--- src/rtl/cdb_round_robin_arbiter_pkg.sv ---
// cdb_pkg: shared definitions for the common-data-bus arbiter and the issue
// arbiters that reuse rr_picker.
//   - default parameter values for the CDB datapath
//   - CDB channel index constants (branch unit is channel 0)
//   - cdbEntry_t: result/ROB/control triple at the default widths
//   - idx_bits(): width of a binary index into n channels (at least 1)
package cdb_pkg;

  localparam int unsigned CDB_WIDTH_DEF       = 31;
  localparam int unsigned CDB_ROB_DEF         = 2;
  localparam int unsigned CDB_CONTROL_DEF     = 6;
  localparam int unsigned CDB_CHANNELS_DEF    = 4;
  localparam bit          CDB_PRIORITY_EN_DEF = 1'b1;
  localparam int unsigned CDB_MAX_CHANNELS    = 8;

  typedef enum logic [2:0] {
    CH_BRANCH = 3'd0,
    CH_ALU    = 3'd1,
    CH_LSU    = 3'd2,
    CH_MUL    = 3'd3
  } cdbChannel_t;

  typedef struct packed {
    logic [CDB_WIDTH_DEF:0]   result;
    logic [CDB_ROB_DEF:0]     rob;
    logic [CDB_CONTROL_DEF:0] control;
  } cdbEntry_t;

  function automatic int unsigned idx_bits(int unsigned n);
    return (n < 2) ? 1 : $clog2(n);
  endfunction

endpackage

--- src/rtl/cdb_round_robin_arbiter_rr_picker.sv ---
// rr_picker: combinational round-robin picker with optional absolute
// priority for the branch channel (index 0).
// Ports:
//   occ          in  N   requesters currently holding work
//   pointer      in  IW  first index searched by the round-robin scan
//   grant        out N   one-hot grant (all zero when nothing is occupied)
//   index        out IW  binary index of the granted channel
//   valid        out 1   a grant was issued
//   priority_hit out 1   grant came from the fixed-priority path; the
//                        caller leaves its pointer alone in that case
module rr_picker
  import cdb_pkg::*;
#(
  parameter int unsigned N           = CDB_CHANNELS_DEF,
  parameter bit          PRIORITY_EN = CDB_PRIORITY_EN_DEF,
  localparam int unsigned IW         = idx_bits(N)
) (
  input  logic [N-1:0]  occ,
  input  logic [IW-1:0] pointer,
  output logic [N-1:0]  grant,
  output logic [IW-1:0] index,
  output logic          valid,
  output logic          priority_hit
);

  localparam int unsigned PRIO_CH = int'(CH_BRANCH);

  always_comb begin
    int unsigned cand;
    cand         = 0;
    grant        = '0;
    index        = '0;
    valid        = 1'b0;
    priority_hit = 1'b0;
    if (PRIORITY_EN && occ[PRIO_CH]) begin
      grant[PRIO_CH] = 1'b1;
      index          = IW'(PRIO_CH);
      valid          = 1'b1;
      priority_hit   = 1'b1;
    end else begin
      // Scan N slots starting at pointer, wrapping; first occupied wins.
      for (int unsigned k = 0; k < N; k++) begin
        cand = (32'(pointer) + k) % N;
        if (!valid && occ[cand]) begin
          grant[cand] = 1'b1;
          index       = IW'(cand);
          valid       = 1'b1;
        end
      end
    end
  end

endmodule

--- src/rtl/cdb_round_robin_arbiter.sv ---
// cdb_round_robin_arbiter: N-channel common-data-bus arbiter. Each functional
// unit hands its result to a one-entry holding buffer and moves on; buffered
// results are broadcast one per cycle on a registered CDB, round-robin, with
// optional absolute priority for the branch unit (channel 0).
// Ports:
//   clk        in   rising-edge clock
//   clearN     in   asynchronous active-low reset
//   flush      in   synchronous squash of buffered and outgoing results
//   request    in   [CHANNELS]             per-channel result valid
//   result     in   [CHANNELS*(WIDTH+1)]   per-channel result, packed
//   robEntry   in   [CHANNELS*(ROB+1)]     per-channel ROB tag, packed
//   controlPC  in   [CHANNELS*(CONTROL+1)] per-channel control tag, packed
//   available  out  [CHANNELS]  channel may present a request this cycle
//   busValid   out  one-cycle CDB broadcast strobe
//   busResult  out  broadcast result (holds when busValid=0)
//   busRob     out  broadcast ROB tag
//   busControl out  broadcast control tag
//   busSource  out  index of the channel that won the broadcast
module cdb_round_robin_arbiter
  import cdb_pkg::*;
#(
  parameter int unsigned WIDTH       = CDB_WIDTH_DEF,
  parameter int unsigned ROB         = CDB_ROB_DEF,
  parameter int unsigned CONTROL     = CDB_CONTROL_DEF,
  parameter int unsigned CHANNELS    = CDB_CHANNELS_DEF,
  parameter bit          PRIORITY_EN = CDB_PRIORITY_EN_DEF
) (
  input  logic                              clk,
  input  logic                              clearN,
  input  logic                              flush,
  input  logic [CHANNELS-1:0]               request,
  input  logic [CHANNELS*(WIDTH+1)-1:0]     result,
  input  logic [CHANNELS*(ROB+1)-1:0]       robEntry,
  input  logic [CHANNELS*(CONTROL+1)-1:0]   controlPC,
  output logic [CHANNELS-1:0]               available,
  output logic                              busValid,
  output logic [WIDTH:0]                    busResult,
  output logic [ROB:0]                      busRob,
  output logic [CONTROL:0]                  busControl,
  output logic [$clog2(CHANNELS)-1:0]       busSource
);

  localparam int unsigned IW = idx_bits(CHANNELS);

  // Same layout as cdbEntry_t, sized by this instance's parameters.
  typedef struct packed {
    logic [WIDTH:0]   result;
    logic [ROB:0]     rob;
    logic [CONTROL:0] control;
  } entry_t;

  logic [CHANNELS-1:0] occ;
  entry_t              entry_q  [CHANNELS];
  entry_t              incoming [CHANNELS];
  entry_t              granted;
  logic [IW-1:0]       pointer;
  logic [IW-1:0]       next_pointer;
  logic [CHANNELS-1:0] grant;
  logic [IW-1:0]       grant_index;
  logic                grant_valid;
  logic                priority_hit;
  logic [CHANNELS-1:0] capture;

  rr_picker #(
    .N           (CHANNELS),
    .PRIORITY_EN (PRIORITY_EN)
  ) u_picker (
    .occ          (occ),
    .pointer      (pointer),
    .grant        (grant),
    .index        (grant_index),
    .valid        (grant_valid),
    .priority_hit (priority_hit)
  );

  // A slot being drained this cycle can accept a new result at the same edge.
  assign available = ~occ | grant;
  assign capture   = request & available;

  always_comb begin
    for (int unsigned i = 0; i < CHANNELS; i++) begin
      incoming[i].result  = result[i*(WIDTH+1) +: (WIDTH+1)];
      incoming[i].rob     = robEntry[i*(ROB+1) +: (ROB+1)];
      incoming[i].control = controlPC[i*(CONTROL+1) +: (CONTROL+1)];
    end
  end

  // One-hot mux keeps the select in range for non-power-of-two CHANNELS.
  always_comb begin
    granted = '0;
    for (int unsigned i = 0; i < CHANNELS; i++) begin
      if (grant[i]) granted = entry_q[i];
    end
  end

  assign next_pointer = (grant_index == IW'(CHANNELS - 1)) ? '0 : grant_index + IW'(1);

  always_ff @(posedge clk or negedge clearN) begin
    if (!clearN) begin
      occ        <= '0;
      pointer    <= '0;
      busValid   <= 1'b0;
      busResult  <= '0;
      busRob     <= '0;
      busControl <= '0;
      busSource  <= '0;
      for (int unsigned i = 0; i < CHANNELS; i++) entry_q[i] <= '0;
    end else if (flush) begin
      // Squash everything in flight; pointer and bus data fields are kept.
      occ      <= '0;
      busValid <= 1'b0;
    end else begin
      for (int unsigned i = 0; i < CHANNELS; i++) begin
        if (capture[i]) begin
          occ[i]     <= 1'b1;
          entry_q[i] <= incoming[i];
        end else if (grant[i]) begin
          occ[i] <= 1'b0;
        end
      end
      busValid <= grant_valid;
      if (grant_valid) begin
        busResult  <= granted.result;
        busRob     <= granted.rob;
        busControl <= granted.control;
        busSource  <= grant_index;
        if (!priority_hit) pointer <= next_pointer;
      end
    end
  end

endmodule

--- config.mk ---
export PLATFORM = asap7
export DESIGN_NAME = cdb_round_robin_arbiter
export DESIGN_NICKNAME = d
export VERILOG_FILES = /design/src/rtl/cdb_round_robin_arbiter_pkg.sv /design/src/rtl/cdb_round_robin_arbiter_rr_picker.sv /design/src/rtl/cdb_round_robin_arbiter.sv
export SDC_FILE = /design/constraint.sdc
export NUM_CORES = 1
export LEC_CHECK = 0
export CAP_MARGIN = 20
export CORE_MARGIN = 1.5
export CORE_UTILIZATION = 55
export CORNER = BC
export CTS_CLUSTER_SIZE = 16
export DETAILED_ROUTE_END_ITERATION = 10
export DONT_BUFFER_PORTS = 1
export PLACE_DENSITY_LB_ADDON = 0.1
export SKIP_LAST_GASP = 1
export SYNTH_ARGS = -nofsm -noshare
export SYNTH_HDL_FRONTEND = slang
export SYNTH_SLANG_ARGS = --single-unit
--- constraint.sdc ---
# times in ps, capacitances in fF
create_clock -name clk -period 220 [get_ports clk]
set_input_delay 44 -clock clk [delete_from_list [all_inputs] [get_ports clk]]
set_output_delay 44 -clock clk [all_outputs]
set_load 1 [all_outputs]
# Word level (Yosys, flattened, before mapping)

Index checks and enable logic that the tools add are counted.

Input bits: 175
Output and inout bits: 49
Logic and storage cells: 117
Flip-flop bits (word level): 219

Multiplexer cells: 54
Equal/unequal tests: 1
Bitwise gates (word level): 8
Order comparisons: 8
Add/subtract/negate cells: 4
Reduce and logical (&&, ||, !) cells: 20

Operators by type and width:

| cell                  | number |
|---|---|
| $mux W42              | 4 |
| $mux W4               | 8 |
| $mux W1               | 27 |
| $or A4 B4 Y4          | 4 |
| $lt A2 B3 Y1 const B  | 4 |
| $mux W2               | 6 |
| $reduce_bool A3 Y1    | 4 |
| $reduce_and A2 Y1     | 5 |
| $bmux W1 S2           | 4 |
| $demux W1 S2          | 4 |
| $ge A2 B1 Y1 const B  | 4 |
| $logic_and A1 B1 Y1   | 7 |
| $add A2 B1 Y2 const B | 2 |
| $add A2 B2 Y2 const B | 2 |
| $and A4 B4 Y4         | 1 |
| $not A4 Y4            | 1 |
| $logic_not A1 Y1      | 3 |
| $mux W3               | 1 |
| $reduce_and A3 Y1     | 1 |
| $eq A2 B2 Y1 const B  | 1 |
| $not A1 Y1            | 2 |

# Depth between registers and ports, before layout

Gate-level depths: netlist of the first run.

Depth in word-level cells: 20
Gate-level depth with buffers: 8
Gate-level depth less buffers: 6

# By module

Synthesis of the first run repeated with hierarchy kept, for this count alone.

Cells, all modules: 905
Area, all modules: 152.871 um2

By module, submodules not included:

| module                  | sequential area each (um2) | cells each | times used | area each (um2) |
|---|---|---|---|---|
| cdb_round_robin_arbiter | 83.019                     | 882        | 1          | 150.743 |
| rr_picker               | 0.000                      | 23         | 1          | 2.129 |

# Worst setup path before layout of the first run

Ideal clock, no wire load.

Kind: register -> output
From: register occ[2]
To: output available[3]
Data arrival time: 148.5 ps
Buffers on the path: 1
Stages on the path, launching flop included: 6
Setup slack: 27.5 ps
Data required time: 176.0 ps
Cells stage by stage: DFFASRHQNx1 > INVx1 > AOI21x1 > OA21x2 > BUFx3 > OR2x2

Cells in the longest elaborated chain, start to end: 17
Elaborated cells on any way between the ends: 32
Those cells by class: mux: 22; bitwise: 4; reduce/logical: 6

Ends and longest elaborated chain:

| element                         | line                                    | text |
|---|---|---|
| start, declared                 | cdb_round_robin_arbiter.sv:52           | `logic [CHANNELS-1:0] occ;` |
| start signal, assigned          | cdb_round_robin_arbiter.sv:100          | `occ <= '0;` |
| start signal, assigned          | cdb_round_robin_arbiter.sv:110          | `occ <= '0;` |
| start signal, assigned by index | cdb_round_robin_arbiter.sv:115          | `occ[i] <= 1'b1;` |
| $bmux W1 S2                     | cdb_round_robin_arbiter_rr_picker.sv:44 | `if (!valid && occ[cand]) begin` |
| $mux W1 (implied by the code)   | cdb_round_robin_arbiter_rr_picker.sv:44 |  |
| $mux W1                         | cdb_round_robin_arbiter_rr_picker.sv:44 |  |
| $mux W1                         | cdb_round_robin_arbiter_rr_picker.sv:35 | `if (PRIORITY_EN && occ[PRIO_CH]) begin` |
| $logic_not A1 Y1                | cdb_round_robin_arbiter_rr_picker.sv:44 |  |
| $logic_and A1 B1 Y1             | cdb_round_robin_arbiter_rr_picker.sv:44 |  |
| $mux W1                         | cdb_round_robin_arbiter_rr_picker.sv:44 |  |
| $mux W1                         | cdb_round_robin_arbiter_rr_picker.sv:35 |  |
| $logic_not A1 Y1                | cdb_round_robin_arbiter_rr_picker.sv:44 |  |
| $logic_and A1 B1 Y1             | cdb_round_robin_arbiter_rr_picker.sv:44 |  |
| $mux W1                         | cdb_round_robin_arbiter_rr_picker.sv:44 |  |
| $mux W1                         | cdb_round_robin_arbiter_rr_picker.sv:35 |  |
| $logic_not A1 Y1                | cdb_round_robin_arbiter_rr_picker.sv:44 |  |
| $logic_and A1 B1 Y1             | cdb_round_robin_arbiter_rr_picker.sv:44 |  |
| $mux W4 *                       | cdb_round_robin_arbiter_rr_picker.sv:44 |  |
| $mux W3 *                       | cdb_round_robin_arbiter_rr_picker.sv:35 |  |
| $or A4 B4 Y4 *                  | cdb_round_robin_arbiter.sv:77           | `assign available = ~occ \| grant;` |
| end, declared                   | cdb_round_robin_arbiter.sv:35           | `output logic [CHANNELS-1:0] available,` |

Mark *: on every way between the ends. The rest lies on a longest branch, timed or not. The select of a mux whose other input is x is not followed.

# Worst setup path after layout of the first run

From: register occ[2]
To: output available[1]

Same word-level chain as after synthesis.

==> reports/qor.tcl, run 1 <==
set qor(final-hold-violation-count) 0
set qor(timing.critical_path.from_type) {register}
set qor(global_route.usage.m4) 0.0365
set qor(critPathKind) {register to primary output}
set qor(outcome) {complete, but fails checks}
set qor(detailedRoute.firstPassIterationCount) 4
set qor(post-place-ws_ps) 16.9
set qor(failed_checks) {negative setup slack}
set qor(grt_use_m2) 0.272
set qor(clock_tree.buffer_depth) 3
set qor(detail_route.iter0.violations) 282
set qor(clk_root_buf) {BUFx4}
set qor(synth_sequential_area_ratio) 0.544
set qor(worst_path_largest_cell_delay_ps) 49
set qor(postLayoutCellArea_um2) 204
set qor(floorplan.die_area_um2) 386
set qor(area_of_the_mapped_netlist_um2) 153
set qor(initial_core_util) 0.557
set qor(powerDensity_nw_per_um2) 21400
set qor(global_route.peak_usage_layer) {M2}
set qor(pin_slew_with_the_least_headroom_to_its_limit_ps) 254
set qor(unrepaired_setup_endpoints_after_global_routing) {true}
set qor(drt_wl_total_um) 4150
set qor(cts_tree) {done}
set qor(flow.area_growth_from_synthesis_pct) 33.9
set qor(final_critical_path_share_of_the_clock_period) 1.13
set qor(nFillCells) 1275
set qor(period_minus_ws_final_ps) 248
set qor(timing_max_transition_violations_final) 0
set qor(power.ir.vdd_worst_mv) 16.2
set qor(grt_start_max_net_pins) 220
set qor(cell_area_after_placement_um2) 163
set qor(timing.critical_path.buf_inv) 2
set qor(maxcap_viol_count) 0
set qor(worst_ep_required_time_ps) 176
set qor(io_buffers) 0
set qor(route.detailed.vias_per_inst) 6.99
set qor(first_global_vias) 10700
set qor(instances_no_fill) 1759
set qor(critPathTopFamily) {flip-flops}
set qor(setup.worst_path.end_class) {primary output}
set qor(hold_path.class) {primary input to register}
set qor(routed_wire_length_per_instance_um) 2.36
set qor(final.setup_skew_ps) 4.73
set qor(cts_inserted_buffers) 26
set qor(holdWs_ps) 4.62
set qor(use_m3) 0.230
set qor(postSynthRegisterBits) 219
set qor(worst-endpoint-arrival_ps) 204
set qor(setup_violations) 45
set qor(ctsHtreeMaxLevel) 1
set qor(setup_slack_ps) -27.5
set qor(remaining_drc_errors) 0
set qor(post-place-cells) 1274
set qor(critical_path.max_fanout) 6
set qor(clkLatencyLatePin_ps) 73
set qor(synthesis.yosys.warnings) 1
set qor(num_rows) 61
set qor(place_congestion) 0.552
set qor(grt_overflow_total) 0
set qor(vias) 12300
set qor(die_y_um) 19.7
set qor(finish.net_count) 1792
set qor(fmax_mhz) 4040
set qor(final_cell_mix) {BUFx2, TIEHIx1, DFFASRHQNx1}
set qor(cts.clk_slew.worst_paths_ps) 12
set qor(antenna_left) 0
set qor(synthDistinctLibCells) 26
set qor(crit_chain) {BUFx3 > OR3x1 > AO21x2 > BUFx12f}
set qor(grt.total_usage) 0.116
set qor(drive_gt1_frac) 0.483
set qor(post_detailed_placement_half_perimeter_wirelength_um) 2440
set qor(multi_input_comb_area_um2) 56.2
set qor(grt_pass1_wl_um) 5780
set qor(slew_headroom) 0.206
set qor(power.leakage_nw) 98.0
set qor(core_area_um2) 274
set qor(layout.cells.most_common) {BUFx2}
set qor(layout.area.seq_um2) 83.0
set qor(antennaDiodeCount) 0
set qor(top_level_ports) 224
set qor(critical-path-slowest-cell) {DFFASRHQNx1}
set qor(postSynthCellCount) 974
set qor(synth.avg_cell_area_um2) 0.157
set qor(chipWidth_um) 19.7
set qor(cts_num_sinks) 219
set qor(totalNegativeSetupSlack_ps) -996
path summary, 6_finish.rpt:
path	startpoint	end	slack [ps]	cells after the start
worst min-delay path	result[58]	entry_q[120]$_DFFE_PN0P_	5	4
worst max register to register	occ[2]$_DFFE_PN0P_	entry_q[92]$_DFFE_PN0P_	-26	11
max in group asynchronous	clearN	entry_q[68]$_DFFE_PN0P_	129	4
worst min register to register	busResult[30]$_DFFE_PN0P_	busResult[30]$_DFFE_PN0P_	39	1
min in group asynchronous	clearN	entry_q[59]$_DFFE_PN0P_	9	4
worst max-delay path	occ[2]$_DFFE_PN0P_	available[1]	-28	4
state kept, by name, indices dropped and copies added, names as in the netlist:
name        flops
busResult      32
busRob          3
entry_q       168
occ             4
busValid        1
busControl      7
busSource       2
pointer         2
cell usage after synthesis (all sizes together):
master     instances  area [um^2]
OR3                5        0.437
TIEHI              1       0.0437
NAND2             45         4.05
BUF               78         7.33
AO21             129         11.9
INV              138         6.11
OA22              42         6.12
AOI21              5        0.583
OA21             130         13.3
AND4               1        0.102
AND2               4        0.350
OR2                2        0.175
DFFASRHQN        219         83.0
OAI21              3        0.350
AND3              43         3.76
AOI22             43         6.27
NOR2              43         3.76
OA211             43         5.02
timing repair:
item,CTS,global route
setup endpoints to repair,3,57
endpoints found under the hold margin,392,142
setup buffers,11,17
hold buffers,268,129
pin swaps,4,47
cloned,5,6
layout make-up:
class / instances / share of cell area
Timing Repair Buffer: 474 / 0.189
Tie cell: 220 / 0.0471
Inverter: 138 / 0.0300
Tap cell: 122 / 0.0174
Sequential cell: 219 / 0.406
Multi-Input combinational cell: 538 / 0.275
Clock buffer: 48 / 0.0352
cell families after synthesis:
family	share of synthesized area
AO/OA/AOI/OAI	0.285
flip-flops	0.544
buffers and inverters	0.0881
AND/OR/NAND/NOR	0.0828
other	0.000287
routing by layer:
| layer | wire length (um) | part of all wire |
|---|---|---|
| M5 | 211 | 0.051 |
| M3 | 2030 | 0.49 |
| M6 | 0 | 0 |
| M7 | 0 | 0 |
| M2 | 1330 | 0.32 |
| M4 | 585 | 0.14 |
power by group:
group	switching [W]	internal [W]	leakage [nW]	total, W
Clock	0.000536	0.000816	6.08	0.00135
Sequential	0.000205	0.00163	25.6	0.00184
Combinational	0.000541	0.000631	66.3	0.00117
Total	0.00128	0.00308	98.0	0.00436
per-stage QoR:
stage | util | power (W)
floorplan | - | 0.00264
global placement | 0.594 | 0.00272
detailed placement | 0.594 | 0.00273
CTS | 0.698 | 0.00426
global route | 0.746 | 0.00448
finish | 0.746 | 0.00436
worst min-delay path, stage by stage:
cell and delay [ps]:
BUFx2 10, BUFx2 12, AND3x1 10, AO21x2 14
Power figures use the tool's default switching activity.
==> run 2: changes to the inputs <==
--- a/config.mk
+++ b/config.mk
@@ -6,6 +6,7 @@
 export NUM_CORES = 1
 export LEC_CHECK = 0
 export CAP_MARGIN = 20
+export CORE_ASPECT_RATIO = 1.2
 export CORE_MARGIN = 1.5
 export CORE_UTILIZATION = 55
 export CORNER = BC
@@ -14,6 +15,7 @@
 export DONT_BUFFER_PORTS = 1
 export PLACE_DENSITY_LB_ADDON = 0.1
 export SKIP_LAST_GASP = 1
+export SLEW_MARGIN = 20
 export SYNTH_ARGS = -nofsm -noshare
 export SYNTH_HDL_FRONTEND = slang
 export SYNTH_SLANG_ARGS = --single-unit
==> reports/qor.tcl, run 2 (synthesis gave the netlist of run 1 again) <==
set qor(place_congestion) 0.572 ;# +3.6%
set qor(ctsHtreeMaxLevel) 1 ;# unchanged
set qor(grt_pass1_wl_um) 5840 ;# +1.1%
set qor(worst_ep_required_time_ps) 176 ;# about the same
set qor(post-place-cells) 1288 ;# +1.1%
set qor(grt_overflow_total) 0 ;# unchanged
set qor(critical_path.reg2reg.endpoint) {entry_q[88]$_DFFE_PN0P_}
set qor(cts_tree) {done}
set qor(detailedRoute.firstPassIterationCount) 4 ;# unchanged
set qor(power.ir.vdd_worst_mv) 8.70 ;# -46%
set qor(power.share.clock) 0.290 ;# -0.020
set qor(timing_max_transition_violations_final) 0 ;# unchanged
set qor(slew_headroom) 0.410 ;# +0.205
set qor(core_area_um2) 274 ;# +0.21%
set qor(worst-endpoint-arrival_ps) 201 ;# -3 ps
set qor(route.detailed.vias_per_inst) 6.98 ;# -0.12%
set qor(routed_wire_length_per_instance_um) 2.36 ;# +0.19%
set qor(final.setup_skew_ps) 5.43 ;# +0.697 ps
set qor(setup_violations) 3 ;# -93%
set qor(final_cell_mix) {BUFx2, TIEHIx1, DFFASRHQNx1}
set qor(setup.worst_path.end_class) {primary output}
set qor(failed_checks) {negative setup slack}
set qor(initial_core_util) 0.556 ;# -0.00115
set qor(maxcap_viol_count) 0 ;# unchanged
set qor(chipWidth_um) 18.2 ;# -7.4%
set qor(fmax_mhz) 4090 ;# +1.2%
set qor(clock_tree.buffer_depth) 3 ;# unchanged
set qor(clkLatencyLatePin_ps) 71 ;# -2 ps
set qor(grt_start_max_net_pins) 220 ;# unchanged
set qor(critical_path.max_fanout) 6 ;# unchanged
set qor(reg.largest.list) {entry_q: 168 flops, busResult: 32 flops, busControl: 7 flops}
set qor(hold_path.class) {primary input to async pin}
set qor(worst-r2r-cell-count) 8 ;# -3
set qor(outcome) {complete, but fails checks}
set qor(total_switching_power_w) 0.00128 ;# about the same
set qor(cts.clk_slew.worst_paths_ps) 12 ;# about the same
set qor(final_critical_path_share_of_the_clock_period) 1.11 ;# -0.0136
set qor(setup_slack_ps) -24.5 ;# +2.99 ps
set qor(power_switching_share) 0.300 ;# +0.00601
set qor(top_level_ports) 224 ;# unchanged
set qor(drive_gt1_frac) 0.476 ;# -0.00702
set qor(r2r_setup_slack_ps) 3 ;# +30 ps
set qor(critPathKind) {register to primary output}
set qor(die_y_um) 21.2 ;# +8.1%
set qor(power.sequential.fraction) 0.429 ;# +0.008
set qor(multi_input_comb_area_um2) 56.1 ;# -0.21%
set qor(finish.net_count) 1776 ;# -0.89%
set qor(num_rows) 67 ;# +9.8%
set qor(post_detailed_placement_half_perimeter_wirelength_um) 2490 ;# +1.9%
set qor(critical-path-slowest-cell) {DFFASRHQNx1}
set qor(instances_no_fill) 1751 ;# -0.45%
set qor(unrepaired_setup_endpoints_after_global_routing) {true}
set qor(vias) 12200 ;# -0.58%
set qor(drt_wl_total_um) 4140 ;# -0.26%
set qor(crit_path_start) {occ[1]$_DFFE_PN0P_}
set qor(powerDensity_nw_per_um2) 21200 ;# -0.86%
set qor(final-hold-violation-count) 0 ;# unchanged
set qor(timing.critical_path.buf_inv) 2 ;# unchanged
set qor(p_total_w) 0.00427 ;# -2.0%
set qor(first_global_vias) 10700 ;# -0.39%
set qor(intPower_w) 0.00299 ;# -2.9%
set qor(flow.area_growth_from_synthesis_pct) 32.3
set qor(cell_area_after_placement_um2) 164 ;# +0.50%
set qor(power.leakage_nw) 94.7 ;# -3.4%
set qor(remaining_drc_errors) 0 ;# unchanged
set qor(antenna_left) 0 ;# unchanged
set qor(crit-reg2reg-launch) {occ[1]$_DFFE_PN0P_}
set qor(postLayoutCellArea_um2) 202 ;# -1.2%
set qor(antennaDiodeCount) 0 ;# unchanged
set qor(floorplan.die_area_um2) 387 ;# +0.11%
set qor(grt.total_usage) 0.118 ;# +0.00227
set qor(critPathTopFamily) {flip-flops}
set qor(timing.critical_path.from_type) {register}
set qor(worst_path_largest_cell_delay_ps) 53 ;# +5 ps
set qor(clk_root_buf) {BUFx4}
set qor(utilization) 0.735 ;# -0.0104
set qor(pin_slew_with_the_least_headroom_to_its_limit_ps) 189 ;# -65.5 ps
set qor(holdWs_ps) 5.64 ;# +1.02 ps
set qor(layout.area.seq_um2) 83.0 ;# unchanged
set qor(largest_register_ff_count) 168 ;# unchanged
set qor(nFillCells) 1340 ;# +5.1%
set qor(registers.top_by_ff_count) {entry_q}
set qor(power.combinational.fraction) 0.281 ;# +0.012
set qor(layout.cells.most_common) {BUFx2}
set qor(crit_chain) {INVx1 > OA211x2 > AO21x2 > BUFx6f}
set qor(cts_num_sinks) 219 ;# unchanged
set qor(io_buffers) 0 ;# unchanged
set qor(period_minus_ws_final_ps) 245 ;# -2.99 ps
set qor(cts_inserted_buffers) 25 ;# -3.8%
set qor(detail_route.iter0.violations) 324 ;# +15%
-- run 2: cell types whose count changed in the layout (fill, tap and decap cells not counted), sizes merged --
cell  previous run  this run
BUF            522       500
INV            138       140
-- run 2: timing repair --
item / CTS / global route
hold buffers: 270 / 125
cloned: 3 / 2
pin swaps: 5 / 6
hold endpoints to repair: 393 / 184
setup buffers: 14 / 6
endpoints found under the setup margin: 3 / 76
-- run 2: area by class of cell --
class                           count  area share
Timing Repair Buffer              459       0.182
Tap cell                          134      0.0194
Sequential cell                   219       0.411
Inverter                          138      0.0303
Multi-Input combinational cell    538       0.278
Clock buffer                       41      0.0307
Clock inverter                      2    0.000795
Tie cell                          220      0.0477
-- run 2: worst register-to-register path, stage delays in order (launching register included) --
cell and delay [ps]:
DFFASRHQNx1 53, INVx1 9, OA211x2 29, AO21x2 20, BUFx3 18, NAND2x2 19, BUFx3 18, BUFx6f 13
AO21x2 21
-- run 2: how the worst max path moves through the flow --
stage / slack, ps / endpoint / cells past startpoint
2_1_floorplan: 28 / available[3] / 5
3_3_place_gp: 21 / available[2] / 5
3_5_place_dp: 19 / available[2] / 5
4_1_cts: -32 / available[2] / 5
5_1_grt: -32 / available[1] / 4
6_report: -25 / available[1] / 4
-- run 2: metal layers --
layer	share of wire	routed length [um]	global-route usage	up-vias
M7	0	0	0	-
M6	0	0	0	0
M5	0.052	215	0.0410	0
M4	0.13	548	0.0364	203
M3	0.50	2090	0.238	995
M2	0.31	1290	0.267	6692
M1	-	-	-	4326
-- run 2: power by group through the flow --
| stage | Sequential [W] | Clock [W] | Combinational (W) |
|---|---|---|---|
| global route | 0.00185 | 0.00129 | 0.00125 |
| finish | 0.00183 | 0.00124 | 0.00120 |
| detailed placement | 0.00186 | 0 | 0.000883 |
| CTS | 0.00183 | 0.00124 | 0.00112 |
| floorplan | 0.00182 | 0 | 0.000816 |
| global placement | 0.00186 | 0 | 0.000874 |
-- run 2: per-stage QoR --
step | TNS (ps) | worst slack (ps)
6_report | -64.9 | -24.5
5_1_grt | -90.3 | -31.7
4_1_cts | -76.3 | -31.6
3_5_place_dp | 0 | 18.7
3_3_place_gp | 0 | 20.9
2_1_floorplan | 0 | 27.5
==> run 3: changes to the inputs <==
--- a/config.mk
+++ b/config.mk
@@ -6,9 +6,11 @@
 export NUM_CORES = 1
 export LEC_CHECK = 0
 export CAP_MARGIN = 20
+export CELL_PAD_IN_SITES_DETAIL_PLACEMENT = 0
+export CELL_PAD_IN_SITES_GLOBAL_PLACEMENT = 1
 export CORE_ASPECT_RATIO = 1.2
 export CORE_MARGIN = 1.5
-export CORE_UTILIZATION = 55
+export CORE_UTILIZATION = 51
 export CORNER = BC
 export CTS_CLUSTER_SIZE = 16
 export DETAILED_ROUTE_END_ITERATION = 10
@@ -19,3 +21,4 @@
 export SYNTH_ARGS = -nofsm -noshare
 export SYNTH_HDL_FRONTEND = slang
 export SYNTH_SLANG_ARGS = --single-unit
+export TNS_END_PERCENT = 100
==> reports/qor.tcl, run 3 (synthesis gave the netlist of run 1 again) <==
set qor(outcome) {complete, but fails checks}
set qor(failed_checks) {negative setup slack}
set qor(detailedRoute.firstPassIterationCount) 4 ;# unchanged
set qor(grt.total_usage) 0.115 ;# -0.00342
set qor(unrepaired_setup_endpoints_after_global_routing) {true}
set qor(powerDensity_nw_per_um2) 21100 ;# -0.19%
set qor(cts_num_sinks) 219 ;# unchanged
set qor(first_global_vias) 10800 ;# +0.84%
set qor(crit-reg2reg-launch) {occ[2]$_DFFE_PN0P_}
set qor(worst_ep_required_time_ps) 176 ;# about the same
set qor(grt_pass1_wl_um) 6000 ;# +2.7%
set qor(layout.cells.most_common) {BUFx2}
set qor(instances_no_fill) 1777 ;# +1.5%
set qor(remaining_drc_errors) 0 ;# unchanged
set qor(top_level_ports) 224 ;# unchanged
set qor(holdWs_ps) 3.04 ;# -2.60 ps
set qor(die_y_um) 21.9 ;# +3.3%
set qor(clkLatencyLatePin_ps) 72 ;# about the same
set qor(flow.area_growth_from_synthesis_pct) 34.3
set qor(power.leakage_nw) 98.0 ;# +3.5%
set qor(final_critical_path_share_of_the_clock_period) 1.10 ;# -0.00713
set qor(io_buffers) 0 ;# unchanged
set qor(route.detailed.vias_per_inst) 6.89 ;# -1.2%
set qor(pin_slew_with_the_least_headroom_to_its_limit_ps) 177 ;# -11.6 ps
set qor(crit_chain) {BUFx3 > OR3x1 > AO21x2 > BUFx12f}
set qor(setup_violations) 38 ;# +35
set qor(timing_max_transition_violations_final) 0 ;# unchanged
set qor(period_minus_ws_final_ps) 243 ;# -1.57 ps
set qor(fmax_mhz) 4120 ;# +0.65%
set qor(final-hold-violation-count) 0 ;# unchanged
set qor(hold_path.class) {primary input to register}
set qor(worst-r2r-cell-count) 10 ;# +2
set qor(grt_start_max_net_pins) 220 ;# unchanged
set qor(critical_path.max_fanout) 5 ;# -1
set qor(chipWidth_um) 18.8 ;# +3.2%
set qor(clock_tree.buffer_depth) 3 ;# unchanged
set qor(registers.top_by_ff_count) {entry_q}
set qor(timing.critical_path.from_type) {register}
set qor(final_cell_mix) {BUFx2, TIEHIx1, DFFASRHQNx1}
set qor(clk_root_buf) {BUFx4}
set qor(critical_path.reg2reg.endpoint) {entry_q[87]$_DFFE_PN0P_}
set qor(power.ir.vdd_worst_mv) 8.39 ;# -3.5%
set qor(critical-path-slowest-cell) {DFFASRHQNx1}
set qor(slew_headroom) 0.447 ;# +0.0363
set qor(floorplan.die_area_um2) 412 ;# +6.6%
set qor(min-delay-start) {robEntry[5]}
set qor(worst_path_largest_cell_delay_ps) 43 ;# -10 ps
set qor(min_delay_worst_endpoint) {entry_q[93]$_DFFE_PN0P_}
set qor(routed_wire_length_per_instance_um) 2.41 ;# +2.1%
set qor(maxcap_viol_count) 0 ;# unchanged
set qor(ctsHtreeMaxLevel) 1 ;# unchanged
set qor(detail_route.iter0.violations) 297 ;# -8.3%
set qor(cts.clk_slew.worst_paths_ps) 13 ;# about the same
set qor(post-place-ws_ps) 12.1 ;# -6.53 ps
set qor(antennaDiodeCount) 0 ;# unchanged
set qor(drt_wl_total_um) 4290 ;# +3.6%
set qor(final.setup_skew_ps) 5.39 ;# -0.0384 ps
set qor(place_congestion) 0.548 ;# -4.2%
set qor(vias) 12300 ;# +0.29%
set qor(setup.worst_path.end_class) {primary output}
set qor(num_rows) 69 ;# +3.0%
set qor(critPathTopFamily) {flip-flops}
set qor(reg.largest.list) {entry_q: 168 flops, busResult: 32 flops, busControl: 7 flops}
set qor(totalNegativeSetupSlack_ps) -314 ;# -249 ps
set qor(post_detailed_placement_half_perimeter_wirelength_um) 2500 ;# +0.47%
set qor(worst_hold_path.num_cells) 4
set qor(worst-endpoint-arrival_ps) 199 ;# -2 ps
set qor(drive_gt1_frac) 0.483 ;# +0.00704
set qor(largest_register_ff_count) 168 ;# unchanged
set qor(antenna_left) 0 ;# unchanged
set qor(setup_slack_ps) -22.9 ;# +1.57 ps
set qor(timing.critical_path.buf_inv) 2 ;# unchanged
set qor(critPathKind) {register to primary output}
set qor(cts_tree) {done}
set qor(core_area_um2) 294 ;# +7.0%
set qor(r2r_setup_slack_ps) -13 ;# -16 ps
set qor(grt_overflow_total) 0 ;# unchanged
set qor(finish.net_count) 1796 ;# +1.1%
set qor(utilization) 0.698 ;# -0.0377
set qor(cts_inserted_buffers) 26 ;# +4.0%
set qor(initial_core_util) 0.520 ;# -0.0365
set qor(post-place-cells) 1285 ;# -0.23%
run 3: report_power, final:
group | internal, W | switching, W | total, W
sequential | 0.00163 | 0.000200 | 0.00183
combinational | 0.000666 | 0.000555 | 0.00122
clock | 0.000731 | 0.000545 | 0.00128
total | 0.00303 | 0.00130 | 0.00433
run 3: cell type report:
type	instances	area, um^2
Fill cell	1461	88.8
Sequential cell	219	83.0
Multi-Input combinational cell	538	56.2
Timing Repair Buffer	477	39.0
Tie cell	220	9.62
Clock buffer	45	6.49
Inverter	138	6.17
Tap cell	138	4.02
Clock inverter	1	0.350
Timing Repair inverter	1	0.0875
run 3: what timing repair did:
| action | CTS | global route |
|---|---|---|
| pin swaps | 4 | 22 |
| hold endpoints to repair | 392 | 178 |
| hold buffers | 272 | 134 |
| setup endpoints to repair | 3 | 91 |
| setup buffers | 19 | 13 |
| gates cloned | 5 | 4 |
run 3: worst max path at each step:
stage,from,end,depth (start not counted)
2_1_floorplan,occ[2]$_DFFE_PN0P_,available[3],5
3_3_place_gp,occ[0]$_DFFE_PN0P_,entry_q[87]$_DFFE_PN0P_,5
3_5_place_dp,occ[0]$_DFFE_PN0P_,entry_q[88]$_DFFE_PN0P_,5
4_1_cts,occ[1]$_DFFE_PN0P_,available[2],5
5_1_grt,occ[2]$_DFFE_PN0P_,available[1],4
6_report,occ[2]$_DFFE_PN0P_,available[1],4
run 3: layer usage:
layer / wire, um / vias up / GRT usage
M3: 2150 / 977 / 0.235
M2: 1400 / 6731 / 0.257
M6: 0 / 0 / 0
M4: 553 / 176 / 0.0388
M1: - / 4368 / -
M5: 185 / 0 / 0.0321
M7: 0 / - / 0
run 3: per-stage QoR:
stage          power (W)  area (um^2)
2_1_floorplan    0.00264          162
3_3_place_gp     0.00272          163
3_5_place_dp     0.00273          163
4_1_cts          0.00424          192
5_1_grt          0.00445          205
6_report         0.00433          205
run 3: worst min-delay path: stages:
cell    delay (ps)
BUFx2           10
AND3x1          10
BUFx2           12
AO21x2          13
